**src/rtl/echo_pulse_meter.sv**
```systemverilog
// Echo pulse width meter: times an ultrasonic echo in prescaled ticks after a start pulse.
// Optional ECHO_GLITCH_FILTER_EN inserts a 3-sample glitch filter after the synchronizer.
module echo_pulse_meter #(
    parameter int TICK_DIV  = 50,
    parameter int CNT_WIDTH = 16,
    parameter int TIMEOUT   = 38000,
    parameter bit POLARITY  = 1'b1
) (
    input  logic                 clk,
    input  logic                 rst,
    input  logic                 start,
    input  logic                 echo,
    output logic [CNT_WIDTH-1:0] width,
    output logic                 valid,
    output logic                 busy,
    output logic                 timeout
);

    localparam int                   TICK_W    = $clog2(TICK_DIV);
    localparam logic [TICK_W-1:0]    TICK_LAST = TICK_W'(TICK_DIV - 1);
    localparam logic [CNT_WIDTH-1:0] CNT_MAX   = CNT_WIDTH'(TIMEOUT);
    localparam logic                 RAW_IDLE  = ~POLARITY;

    typedef enum logic [1:0] {IDLE, WAIT_EDGE, MEASURE, DONE} state_t;

    state_t                 state;
    logic [TICK_W-1:0]      tick, tick_nxt;
    logic [CNT_WIDTH-1:0]   cnt, cnt_nxt;
    logic                   sync1, sync2, cur, lvl, prev;
    logic                   rise, fall;

    // Raw echo is held at its inactive level in reset so no edge appears on release.
    // NOTE: sequential state uses non-blocking assignments so every flop samples pre-edge values.
    always_ff @(posedge clk or posedge rst) begin
        if (rst) begin
            sync1 <= RAW_IDLE;
            sync2 <= RAW_IDLE;
        end else begin
            sync1 <= echo;
            sync2 <= sync1;
        end
    end

    assign cur = sync2 ~^ POLARITY;

`ifdef ECHO_GLITCH_FILTER_EN
    logic hist1, hist2, filt_q;

    always_ff @(posedge clk or posedge rst) begin
        if (rst) begin
            hist1  <= 1'b0;
            hist2  <= 1'b0;
            filt_q <= 1'b0;
        end else begin
            hist1  <= cur;
            hist2  <= hist1;
            filt_q <= lvl;
        end
    end

    // Level follows cur only once three consecutive samples agree; adds two cycles to each edge.
    assign lvl = (cur == hist1 && hist1 == hist2) ? cur : filt_q;
`else
    assign lvl = cur;
`endif

    always_ff @(posedge clk or posedge rst) begin
        if (rst) prev <= 1'b0;
        else     prev <= lvl;
    end

    assign rise = lvl & ~prev;
    assign fall = ~lvl & prev;

    // NOTE: every always_comb output gets a default first so no latch is inferred.
    always_comb begin
        tick_nxt = tick + TICK_W'(1);
        cnt_nxt  = cnt;
        if (tick == TICK_LAST) begin
            tick_nxt = '0;
            cnt_nxt  = cnt + CNT_WIDTH'(1);
        end
    end

    always_ff @(posedge clk or posedge rst) begin
        if (rst) begin
            state   <= IDLE;
            tick    <= '0;
            cnt     <= '0;
            width   <= '0;
            valid   <= 1'b0;
            busy    <= 1'b0;
            timeout <= 1'b0;
        end else begin
            valid <= 1'b0;
            case (state)
                IDLE: begin
                    if (start) begin
                        state <= WAIT_EDGE;
                        tick  <= '0;
                        cnt   <= '0;
                        busy  <= 1'b1;
                    end
                end
                WAIT_EDGE: begin
                    if (rise) begin
                        // The detection cycle is already the first active cycle.
                        state <= MEASURE;
                        tick  <= TICK_W'(1);
                        cnt   <= '0;
                    end else if (cnt == CNT_MAX) begin
                        state   <= DONE;
                        width   <= '0;
                        timeout <= 1'b1;
                        valid   <= 1'b1;
                        busy    <= 1'b0;
                    end else begin
                        tick <= tick_nxt;
                        cnt  <= cnt_nxt;
                    end
                end
                MEASURE: begin
                    if (fall) begin
                        state   <= DONE;
                        width   <= cnt;
                        timeout <= 1'b0;
                        valid   <= 1'b1;
                        busy    <= 1'b0;
                    end else if (cnt == CNT_MAX) begin
                        state   <= DONE;
                        width   <= CNT_MAX;
                        timeout <= 1'b1;
                        valid   <= 1'b1;
                        busy    <= 1'b0;
                    end else begin
                        tick <= tick_nxt;
                        cnt  <= cnt_nxt;
                    end
                end
                DONE:    state <= IDLE;
                default: state <= IDLE;
            endcase
        end
    end

endmodule

```
**config.mk**
```make
export PLATFORM = ihp-sg13g2
export DESIGN_NAME = echo_pulse_meter
export DESIGN_NICKNAME = d
export VERILOG_FILES = /design/src/rtl/echo_pulse_meter.sv
export SDC_FILE = /design/constraint.sdc
export NUM_CORES = 1
export LEC_CHECK = 0
export ABC_AREA = 0
export BUFFER_PORTS_ARGS = -buffer_cell sg13g2_buf_4
export CAP_MARGIN = 20
export CORE_MARGIN = 24
export CORE_UTILIZATION = 52
export DETAILED_ROUTE_END_ITERATION = 7
export PLACE_DENSITY = 0.69
export SLEW_MARGIN = 0
export SYNTH_ARGS = -nofsm -noshare
export SYNTH_HDL_FRONTEND = slang
export SYNTH_SLANG_ARGS = --single-unit
```
**constraint.sdc**
```tcl
create_clock -name clk -period 1.53 [get_ports clk]
set_input_delay 0.2295 -clock clk [delete_from_list [all_inputs] [get_ports clk]]
set_output_delay 0.2295 -clock clk [all_outputs]
set_load 0.01 [all_outputs]
```
# Yosys cells after proc, flatten, opt, wreduce, memory -nomap -nowiden
# Cells that the tools add are included.
# word_totals
reg_bits,46
in_bits,4
output_inout_bits,19
elab_cells,68
# classes
add_sub_neg,2
eq_ne,10
muxes,35
n_bitwise,4
n_reduce_logical,7
# ops
operator,count
$mux W16,9
$pmux W16 S3,1
$pmux W16 S2,1
$mux W6,5
$pmux W6 S3,1
$add A16 B1 Y16 const B,1
$eq A16 B16 Y1 const B,1
$mux W1,10
$mux W2,4
$ne A2 B2 Y1 const B,4
$pmux W2 S4,1
$add A6 B1 Y6 const B,1
$eq A6 B6 Y1 const B,1
$reduce_and A3 Y1,2
$eq A2 B2 Y1 const B,2
$pmux W1 S2,2
$reduce_and A4 Y1,1
$ne A3 B3 Y1 const B,1
$pmux W1 S3,1
$reduce_bool A3 Y1,1
$and A1 B1 Y1,2
$eq A2 B1 Y1 const B,1
$logic_not A2 Y1,1
$not A1 Y1,2
2 further kinds,2

# Logic depth before layout (Yosys ltp)
# Gate-level depths: netlist (run 1).
# depth
word_depth,5
depth_mapped,8
depth_no_buf,5

# Worst setup path before layout (run 1)
# OpenSTA, ideal clock, no wires.
# synth_path
path_kind,reg-to-reg
start,register tick[0]
end,register cnt[15]
setup_time_ns,0.119
arrival_ns,1.062
required_ns,1.411
path_slack_ns,0.349
stages_incl_launch_ff,6
n_path_buf,0
period_less_slack_ns,1.181
cell_sequence,dfrbpq_1 > nand3_1 > nor4_2 > nand3_1 > or4_1 > nand3_1
# synth_via
elab_chain_len,5
elab_cells_between_ends,6
cone_classes,eq/ne: 1; mux: 5
# synth_rtl
item,line_no,text
from (decl),27,"logic [TICK_W-1:0] tick, tick_nxt;"
from (signal assigned),118,tick <= tick_nxt;
from (signal assigned),136,tick <= tick_nxt;
$eq A6 B6 Y1 (*),79,if (tick == TICK_LAST) begin
$mux W16 (*),79,
$mux W16 (*),"111, 129",
"$mux W16, on equally long branches","123, 106",
$pmux W16 S3 (*),96,case (state)
to (signal assigned),119,cnt <= cnt_nxt;
to (signal assigned),137,cnt <= cnt_nxt;
to (decl),28,"logic [CNT_WIDTH-1:0] cnt, cnt_nxt;"
# Mark *: on every way between the ends. The rest lies on a longest branch, timed or not. The select of a mux whose other input is x is not followed.
# A chain may end at the register's enable or synchronous reset.

# Worst setup path after layout (run 1)
# layout_path
start,register cnt[1]
end,register width[5]
# layout_via
elab_chain_len,3
elab_cells_between_ends,4
cone_classes,eq/ne: 3; reduce/logical: 1
# layout_rtl
item,line_no,text
$eq A16 B16 Y1 (*),"111, 129",
$ne A3 B3 Y1 (no line) or $ne A2 B2 Y1 (tied branches),n/a,
$reduce_and A4 Y1 (no line) (*),n/a,
to (signal assigned),125,width <= cnt;
to (decl),13,"output logic [CNT_WIDTH-1:0] width,"
# Mark *: on every way between the ends. The rest lies on a longest branch, timed or not.

==> results.txt, run 1 <==
----------------------------------------------------
[Pwr]
  Static power due to leakage ... between 200 and 250 nW
  PwrDens ... approximately 670 nW/µm²
  VDD IR max ... between 6000 and 7000 µV

[Synth]
  Post-Synthesis Net Count ... 289
  Number of storage elements in the synthesis netlist ... 46
  Area fraction of the dominant cell type after synthesis ... 0.511
  Area of the mapped netlist ... ~4400 µm²
  Count of warnings emitted by yosys ... 1
  Sequential cell area fraction in the yosys report ... 0.511
  Most used standard cells in the synthesized netlist ... 46 x sg13g2_dfrbpq_1, 40 x sg13g2_o21ai_1, 38 x sg13g2_inv_1
  Main area contributors after synthesis ... sg13g2_dfrbpq_1 51%, sg13g2_o21ai_1 8.2%, sg13g2_inv_1 4.7%
  Most frequent cell after synthesis ... sg13g2_dfrbpq_1
  Number of distinct standard cells referenced by the synthesized netlist ... 31
  Most used flip-flop cell after synthesis ... sg13g2_dfrbpq_1
  Mean cell area of the mapped netlist ... 15.5 µm²
  Largest area contributor in the synthesized netlist ... sg13g2_dfrbpq_1
  Number of instances in the synthesized netlist ... around 290

[Cells and area]
  FF+latch area ... between 2000 and 2500 µm²
  Layout fillers ... 412
  Area of combinational cells with multiple inputs ... about 1900 µm²
  Final instance count without filler cells ... around 340
  Antenna Diode Count ... 0
  Final design area excluding fillers ... 5020 µm²
  P&R area growth vs syn ... 13.7%
  Fraction of final layout cells with drive strength greater than 1 ... 0.128
  Count of nets after finishing ... 340

[Drt]
  Overall via count from detail_route ... roughly 2200
  Total routed wire length on the Metal2 layer ... between 4000 and 5000 µm
  Routed vias/inst ... 6.44
  Routed length on Metal3 ... about 3600 µm
  DRT antenna net count ... 0
  DRT Wirelength ... 8110 µm
  Amount of wire on Metal4 after detailed routing ... between 150 and 200 µm
  Detail-routed net length per standard cell ... 24.1 µm
  Initial detailed-routing violation count ... around 130
  First-pass detailed-route iteration total ... 4
  Post-detailed-route DRC marker count ... 0
  Highest signal layer in the routed design ... Metal4

[Floorplanning]
  Initial core utilization ... 0.553
  Vertical extent of the die ... approximately 140 µm
  Area of the die ... around 20000 µm²
  Site row count ... 23
  Tap cell count ... 0
  DIE WIDTH ... 140 µm
  Io pins ... 23
  Core Footprint ... around 8000 µm²

[Timing]
  Transition time of the tightest slew-check pin ... roughly 0.31 ns
  Final slew viol count ... 0
  Fmax ... about 0.72 GHz
  Final period utilization ... 0.912
  Remaining max-slew budget at the tightest pin ... 0.877
  Max Clock Skew ... between 0.007 and 0.008 ns
  Smallest hold slack ... ~0.084 ns
  Setup TNS ... 0 ns
  Tmin final ... approximately 1.4 ns
  RSZ-0062 raised after global routing ... no
  Count of final setup violators ... 0
  Number of max-fanout violations in the final report ... 0
  Final Hold Violating Endpoints ... 0

[Critical path]
  Reg2reg end ... width[5]
  Setup Crit Path Kind ... flop to flop
  Crit path required time ... approximately 1.6 ns
  Max incr delay on CP ... approximately 0.27 ns
  Slack of the worst reg-to-reg path ... approximately 0.13 ns
  Critical path fanouts, max ... 8
  Category of the worst setup path launch point ... flop
  RR Startpoint ... cnt[1]
  Crit-path slowest cell ... sg13g2_nand4_1
  Crit end category ... flop
  Cells along the critical path ... nor4_2 -> nand4_1 -> nor2_2 -> o21ai_1 -> buf_4 -> a221oi_1
  Crit path arrival time ... around 1.5 ns
  Worst r2r path cells ... 6

[Clock network]
  Clock tree from TritonCTS ... done
  Clock root buffer ... sg13g2_buf_4
  Total clock sinks ... 46
  Number of clock buffers inserted by TritonCTS ... 9
  Post-cts hold buffer count ... 0
  Buffers from clock root to sink, at most ... 2
  Clk slew on worst S/H paths ... 0.04 ns
  Later-pin clock latency in the skew report ... roughly 0.24 ns
  Number of H-tree levels ... 3

[Placed design]
  Port Buffer Count ... 22
  Placer Congestion ... 0.481
  Instance area at placement ... 4860 µm²
  DP Wirelength ... roughly 6300 µm
  Placed insts ... 324

[Job]
  Number of maximum-capacitance violations ... 0

[GRT]
  Global route total overflow ... 0
  Antenna violations before repair ... 0
  Global-route wire length before repair ... approximately 14000 µm
  All-layer global routing usage ... 0.0602
  Number of global-route vias before repair ... between 2000 and 2500
  Pin count of the biggest net entering global routing ... 9

[Hold path]
  Hold wc startpoint ... echo
  Worst Hold End ... sync1
  Worst hold stages ... 1
  Min-delay worst type ... primary input to flop

[Outcome]
  Outcome ... complete, no violations

----------------------------------------------------
[routing by layer]
layer | vias to the layer above | track usage
Metal4 | 0 | 0
Metal1 | 1137 | -
Metal3 | 46 | 0.0962
Metal2 | 980 | 0.151
Metal5 | - | 0
[power by group]
| part | internal (mW) | switching, mW |
|---|---|---|
| clock network | 0.220 | 0.248 |
| logic | 0.368 | 0.532 |
| registers | 1.87 | 0.0952 |
[critical path, delay by kind of cell (launching register included)]
kind                   cells  cell delay, ns
buffers and inverters      1            0.11
AO/OA/AOI/OAI              2            0.23
flip-flops                 1            0.25
AND/OR/NAND/NOR            3            0.66
[final cells by class]
type                    count  share of cell area
clock inverters             2             0.00217
repair buffers             50               0.111
clock buffers               9              0.0260
flip-flops and latches     46               0.449
inverters                  38              0.0412
multi-input cells         191               0.370
[cells in the final DEF, fill, tap and decap left out]
| cell type | synthesis | layout |
|---|---|---|
| sg13g2_nor2_1 | 18 | 17 |
| sg13g2_a22oi_1 | 4 | 4 |
| sg13g2_and3_2 | 1 | 1 |
| sg13g2_or3_1 | 1 | 1 |
| sg13g2_nor2_2 | 1 | 2 |
| sg13g2_nor2b_1 | 4 | 4 |
| sg13g2_nand2b_1 | 6 | 6 |
| sg13g2_nor3_1 | 8 | 8 |
| sg13g2_buf_1 | 4 | 23 |
| sg13g2_buf_2 | 5 | 2 |
| sg13g2_or4_1 | 3 | 3 |
| sg13g2_and4_1 | 2 | 2 |
| sg13g2_buf_8 | 1 | 1 |
| sg13g2_a21oi_1 | 17 | 17 |
| sg13g2_a21o_1 | 5 | 5 |
| sg13g2_mux2_1 | 1 | 1 |
| sg13g2_nand2b_2 | 1 | 1 |
| sg13g2_and3_1 | 1 | 1 |
| sg13g2_inv_1 | 38 | 40 |
| sg13g2_nor2b_2 | 1 | 1 |
| sg13g2_o21ai_1 | 40 | 40 |
| sg13g2_or2_1 | 6 | 6 |
| sg13g2_buf_4 | 0 | 33 |
| sg13g2_nand3b_1 | 2 | 2 |
| sg13g2_a221oi_1 | 9 | 9 |
| sg13g2_nand4_1 | 15 | 15 |
| sg13g2_nand2_1 | 25 | 25 |
| sg13g2_nand3_1 | 11 | 11 |
| sg13g2_and2_1 | 4 | 4 |
| sg13g2_nor4_1 | 3 | 3 |
| sg13g2_dfrbpq_1 | 46 | 46 |
| sg13g2_nor4_2 | 2 | 2 |
[worst max path at each step]
stage	start	endpoint	slack, ns	cells after the start
4_1_cts	cnt[1]	width[10]	0.09	5
5_1_grt	cnt[1]	width[10]	0.02	6
3_5_place_dp	cnt[1]	width[10]	0.11	5
2_1_floorplan	rst	busy	0.29	1
3_3_place_gp	cnt[4]	cnt[15]	0.19	5
6_report	cnt[1]	width[5]	0.13	6
[kinds of logic (layout without fill, tap and decap cells)]
kind of cell | count (synthesis) | after routing | share of synthesized area
and+or+nand+nor | 115 | 115 | 0.245
AOI/OAI and AO/OA | 75 | 75 | 0.171
buffers and inverters | 48 | 99 | 0.0691
DFF | 46 | 46 | 0.511
muxes | 1 | 1 | 0.00411
[state kept, by name, summed over array words and instances (netlist names)]
signal and count:
busy 1, cnt 16, cur 1, prev 1, state 2, sync1 1, tick 6, timeout 1
valid 1, width 16
[stage by stage]
stage / setup WS [ns] / utilization / power [mW]
2_1_floorplan: 0.289 / - / 2.54
3_3_place_gp: 0.188 / 0.609 / 2.88
3_5_place_dp: 0.111 / 0.609 / 2.89
4_1_cts: 0.0858 / 0.627 / 3.36
5_1_grt: 0.0213 / 0.629 / 3.52
6_report: 0.134 / 0.629 / 3.34
[what timing repair did]
item / CTS / global route
endpoints found under the setup margin: 0 / 6
setup buffers: 0 / 1
resized for setup: 0 / 1
Note: power is estimated with default switching activity, not from simulation.
==> run 2, diff against run 1 <==
Settings changed: CORE_ASPECT_RATIO from default to 1.1, CTS_CLUSTER_DIAMETER from default to 100.
==> run 2 against run 1 <==
Net effect:
- die area about the same
- wire length increased by 2.6%
- global-route usage about the same
- sequential share of layout area increased by 0.41 points
- non-clock buffer count decreased by 4
- sequential cell count unchanged
==> results.txt, run 2 (synthesized netlist as in run 1, its figures left out) <==
----------------------------------------------------
[Outcome]
  Outcome ... complete, no violations

[Drt]
  First-pass detailed-route iteration total ... 5
  Total routed wire length on the Metal2 layer ... 4110 µm
  Post-detailed-route DRC marker count ... 0
  Routed vias/inst ... 6.76
  Amount of wire on Metal4 after detailed routing ... roughly 510 µm
  Initial detailed-routing violation count ... 103
  DRT Wirelength ... around 8300 µm
  DRT antenna net count ... 0
  Overall via count from detail_route ... ~2200
  Routed length on Metal3 ... approximately 3700 µm
  Detail-routed net length per standard cell ... 25.1 µm

[Placed design]
  Port Buffer Count ... 22
  Placed insts ... around 320
  DP Wirelength ... ~6400 µm
  Placer Congestion ... between 0.4 and 0.5

[Timing]
  Count of final setup violators ... 0
  Final Hold Violating Endpoints ... 0
  Final period utilization ... 0.880
  Remaining max-slew budget at the tightest pin ... 0.864
  RSZ-0062 raised after global routing ... no
  Setup TNS ... 0 ns
  Fmax ... 0.742 GHz
  Final slew viol count ... 0
  Max Clock Skew ... 0.00865 ns
  Tmin final ... between 1 and 1.5 ns
  Number of max-fanout violations in the final report ... 0
  Transition time of the tightest slew-check pin ... about 0.34 ns

[GRT]
  Number of global-route vias before repair ... around 2200
  Global route total overflow ... 0
  Pin count of the biggest net entering global routing ... 9
  All-layer global routing usage ... 0.0606
  Antenna violations before repair ... 0
  Global-route wire length before repair ... 13600 µm

[Floorplanning]
  Initial core utilization ... 0.557
  Io pins ... 23
  Area of the die ... 19600 µm²
  Site row count ... 24
  Tap cell count ... 0
  DIE WIDTH ... roughly 140 µm
  Core Footprint ... 7930 µm²
  Vertical extent of the die ... ~140 µm

[Cells and area]
  Fraction of final layout cells with drive strength greater than 1 ... 0.123
  Most common library cell in the layout ignoring fill and taps ... sg13g2_dfrbpq_1
  Core occupancy in the finished layout ... 0.627
  Count of nets after finishing ... around 340
  Antenna Diode Count ... 0
  Highest-count cells in the layout ignoring fill and taps ... 46 x sg13g2_dfrbpq_1, 40 x sg13g2_inv_1, 40 x sg13g2_o21ai_1
  Largest registers ranked by flip-flop count ... cnt x16, width x16, tick x6
  P&R area growth vs syn ... 12.7%
  Final instance count without filler cells ... about 330

[Clock network]
  Clock root buffer ... sg13g2_buf_4
  Number of clock buffers inserted by TritonCTS ... 9
  Later-pin clock latency in the skew report ... between 0.2 and 0.25 ns
  Clk slew on worst S/H paths ... approximately 0.05 ns
  Total clock sinks ... 46
  Number of H-tree levels ... 3
  Clock tree from TritonCTS ... done
  Cells resized by post-CTS repair ... 0
  Buffers from clock root to sink, at most ... 2

[Critical path]
  Setup Crit Path Kind ... flop to flop
  Crit path arrival time ... about 1.4 ns
  Crit path required time ... between 1.5 and 2 ns
  Number of buffer and inverter instances along the worst setup path ... 1
  Critical path fanouts, max ... 8
  Cells along the critical path ... nor4_2 -> nand4_1 -> buf_2 -> nor2_2 -> o21ai_1 -> a221oi_1
  Crit end category ... flop
  Category of the worst setup path launch point ... flop
  Crit-path leading delay family ... simple AND/OR/NAND/NOR gates
  Max incr delay on CP ... between 0.2 and 0.3 ns
  Crit-path slowest cell ... sg13g2_dfrbpq_1

[Job]
  Number of maximum-capacitance violations ... 0

[Pwr]
  Static power due to leakage ... between 200 and 250 nW
  VDD IR max ... a little over 8000 µV
  PwrDens ... between 600 and 700 nW/µm²
  Total power ... 3.32 mW

[Hold path]
  Min-delay worst type ... primary input to flop

----------------------------------------------------
run 2: cell types whose count changed in the layout (fill, tap and decap cells not counted), sizes merged:
cell  change
buf       -4
run 2: worst paths after layout:
check,from,endpoint,slack [ns],cells after the start
worst max register to register,cnt[1],width[5],0.18,6
worst max-delay path,cnt[1],width[5],0.18,6
worst min register to register,sync1,cur,0.20,0
max in group asynchronous,rst,width[14],0.88,4
worst min-delay path,echo,sync1,0.09,1
min in group asynchronous,rst,cnt[5],0.35,2
run 2: worst reg2reg max path, stage by stage (launching register included):
cell,delay (ns)
sg13g2_dfrbpq_1,0.25
sg13g2_nor4_2,0.20
sg13g2_nand4_1,0.14
sg13g2_buf_2,0.12
sg13g2_nor2_2,0.10
sg13g2_o21ai_1,0.21
sg13g2_a221oi_1,0.18
run 2: routing by layer:
layer,vias up,part of all wire,GRT usage
Metal1,1123,-,-
Metal2,1041,0.49,0.150
Metal3,77,0.44,0.0972
Metal4,2,0.061,0
Metal5,-,0.00084,0
run 2: repair_timing:
item / 4_1_cts / 5_1_grt
endpoints found under the setup margin: 0 / 5
hold buffers: 0 / 0
setup buffers: 0 / 2
run 2: report_power, final:
| group | total (mW) | internal (mW) | switching [mW] |
|---|---|---|---|
| registers | 1.97 | 1.87 | 0.0936 |
| clock network | 0.475 | 0.220 | 0.255 |
| logic | 0.877 | 0.349 | 0.527 |
| total | 3.32 | 2.44 | 0.876 |
run 2: metrics by stage:
step	hold WS [ns]	instance area [µm²]	worst slack, ns
finish	0.0887	4970	0.183
detailed placement	0.186	4810	0.143
floorplan	0.184	4410	0.289
global placement	0.184	4810	0.198
global route	0.0548	4970	0.0622
CTS	0.0752	4950	0.150
run 2: layout make-up:
class / count / area [µm²]
Multi-Input combinational cell: 191 / 1850
Inverter: 38 / 207
Clock inverter: 2 / 10.9
Fill cell: 417 / 2960
Sequential cell: 46 / 2250
Timing Repair Buffer: 46 / 515
Clock buffer: 9 / 131
==> run 3, diff against run 2 <==
Settings changed: CTS_BUF_LIST from default to sg13g2_buf_8.
==> run 3 against run 2 <==
Net effect:
- clock skew down 0.0047 ns
- sequential power hardly changed
- final area increased by 1.6%
- worst hold slack gained 0.056 ns
- sequential cell count stayed put
- combinational power increased by 0.7%
- wire length rose by 0.53%
- utilization increased by 1.0 points
- setup slack got worse by 0.018 ns
- largest cell class unchanged
- via count about the same
- sequential share of layout area is 0.73 points lower
- critical path type unchanged
- clock power increased by 55%
==> results.txt, run 3 (synthesized netlist as in run 1, its figures left out) <==
----------------------------------------------------
[GRT]
  GR Metal4 Demand/Resource ... 0
  Metal2 Resource Use GR ... 0.151
  Metal3 demand-to-capacity share in global routing ... 0.0973
  Pin count of the biggest net entering global routing ... 9
  Global-route wire length before repair ... around 14000 µm
  Global-route layer with the greatest usage ... Metal2
  All-layer global routing usage ... 0.0608
  Antenna violations before repair ... 0
  Number of global-route vias before repair ... between 2000 and 2500
  Global route total overflow ... 0

[Drt]
  DRT antenna net count ... 0
  First-pass detailed-route iteration total ... 4
  Routed vias/inst ... 6.75
  Overall via count from detail_route ... between 2000 and 2500
  Initial detailed-routing violation count ... roughly 110
  Post-detailed-route DRC marker count ... 0
  DRT Wirelength ... around 8400 µm
  Detail-routed net length per standard cell ... 25.2 µm

[Clock network]
  Clock tree from TritonCTS ... done
  Number of H-tree levels ... 3
  Buffers from clock root to sink, at most ... 2
  Later-pin clock latency in the skew report ... 0.17 ns
  Number of clock buffers inserted by TritonCTS ... 9
  Clk slew on worst S/H paths ... around 0.030 ns
  Clock root buffer ... sg13g2_buf_8
  Total clock sinks ... 46
  Post-cts hold buffer count ... 0

[Cells and area]
  Layout fillers ... ~400
  Area of combinational cells with multiple inputs ... 1850 µm²
  Core occupancy in the finished layout ... 0.637
  Largest registers ranked by flip-flop count ... cnt x16, width x16, tick x6
  Count of nets after finishing ... 336
  Fraction of final layout cells with drive strength greater than 1 ... 0.123
  Highest-count cells in the layout ignoring fill and taps ... 46 x sg13g2_dfrbpq_1, 40 x sg13g2_inv_1, 40 x sg13g2_o21ai_1
  Final design area excluding fillers ... approximately 5100 µm²
  FF+latch area ... approximately 2300 µm²
  Antenna Diode Count ... 0
  Most common library cell in the layout ignoring fill and taps ... sg13g2_dfrbpq_1
  P&R area growth vs syn ... 14.5%

[Timing]
  Transition time of the tightest slew-check pin ... around 0.36 ns
  Count of final setup violators ... 0
  Fmax ... around 0.73 GHz
  Tmin final ... roughly 1.4 ns
  Setup TNS ... 0 ns
  Final Hold Violating Endpoints ... 0
  Number of max-fanout violations in the final report ... 0
  Final period utilization ... 0.892
  Final slew viol count ... 0
  RSZ-0062 raised after global routing ... no
  Remaining max-slew budget at the tightest pin ... 0.857
  Max Clock Skew ... approximately 0.0039 ns

[Placed design]
  Instance area at placement ... just under 5000 µm²
  DP Wirelength ... roughly 6400 µm
  Placer Congestion ... ~0.46
  Port Buffer Count ... 22

[Floorplanning]
  Site row count ... 24
  Vertical extent of the die ... about 140 µm
  Io pins ... 23
  DIE WIDTH ... 136 µm
  Core Footprint ... approximately 8000 µm²
  Tap cell count ... 0
  Area of the die ... between 15000 and 20000 µm²
  Initial core utilization ... 0.557

[Critical path]
  Crit path arrival time ... between 1 and 1.5 ns
  Setup Crit Path Kind ... flop to flop
  Critical path fanouts, max ... 7
  Crit end category ... flop
  Category of the worst setup path launch point ... flop
  Crit path required time ... about 1.6 ns

[Pwr]
  Static power due to leakage ... approximately 210 nW
  Cell-internal power ... between 2 and 3 mW
  VDD IR max ... 10300 µV
  Share of power burned in combinational logic ... 0.246
  PwrDens ... slightly above 700 nW/µm²
  Switching share of power ... 0.258
  Switching power ... around 0.93 mW
  Sequential share of power ... 0.550
  Clock share of power ... 0.205

[Hold path]
  Min-delay worst type ... primary input to flop

[Job]
  Number of maximum-capacitance violations ... 0

[Outcome]
  Outcome ... complete, no violations

----------------------------------------------------
==> run 3: through the flow <==
stage	instances	power (mW)	hold slack [ns]	setup WS, ns
4_1_cts	330	3.61	0.133	0.158
5_1_grt	332	3.78	0.126	0.0560
3_3_place_gp	319	2.86	0.184	0.198
2_1_floorplan	285	2.54	0.184	0.289
6_report	332	3.59	0.145	0.165
3_5_place_dp	319	2.87	0.186	0.143
==> run 3: layer usage <==
layer	up-vias	routed length, µm
Metal3	73	3720
Metal1	1126	-
Metal2	1043	4210
Metal4	0	435
Metal5	-	0
==> run 3: layout make-up <==
class / count / share of cell area
clock inverters: 2 / 0.00216
multi-input cells: 191 / 0.367
flip-flops and latches: 46 / 0.446
inverters: 38 / 0.0409
clock buffers: 9 / 0.0420
repair buffers: 46 / 0.102
==> run 3: worst max-delay path, cell delays in order (launching register included) <==
cell	delay [ns]
sg13g2_dfrbpq_1	0.22
sg13g2_buf_1	0.17
sg13g2_inv_1	0.09
sg13g2_a21oi_1	0.16
sg13g2_or2_1	0.22
sg13g2_buf_1	0.20
sg13g2_a21oi_1	0.07
sg13g2_o21ai_1	0.11
==> run 3: what timing repair did <==
item | in CTS | in global routing
gates resized for setup | 0 | 0
endpoints found under the setup margin | 0 | 1
endpoints found under the hold margin | 0 | 0
setup buffers | 0 | 2
==> run 3: path summary, 6_finish.rpt <==
check / from / endpoint / slack (ns) / cells past startpoint
setup reg to reg: state[0] / cnt[0] / 0.17 / 7
setup / recovery: state[0] / cnt[0] / 0.17 / 7
max in group asynchronous: rst / width[14] / 0.82 / 4
min in group asynchronous: rst / cnt[5] / 0.40 / 2
hold / removal: echo / sync1 / 0.14 / 1
hold reg to reg: sync1 / cur / 0.19 / 0
==> run 3: power groups by stage <==
stage	Sequential, mW	Combinational [mW]	Clock (mW)
floorplan	1.98	0.564	0
global route	1.99	0.983	0.803
finish	1.97	0.883	0.736
detailed placement	1.99	0.881	0
CTS	1.98	0.885	0.750
global placement	1.98	0.881	0
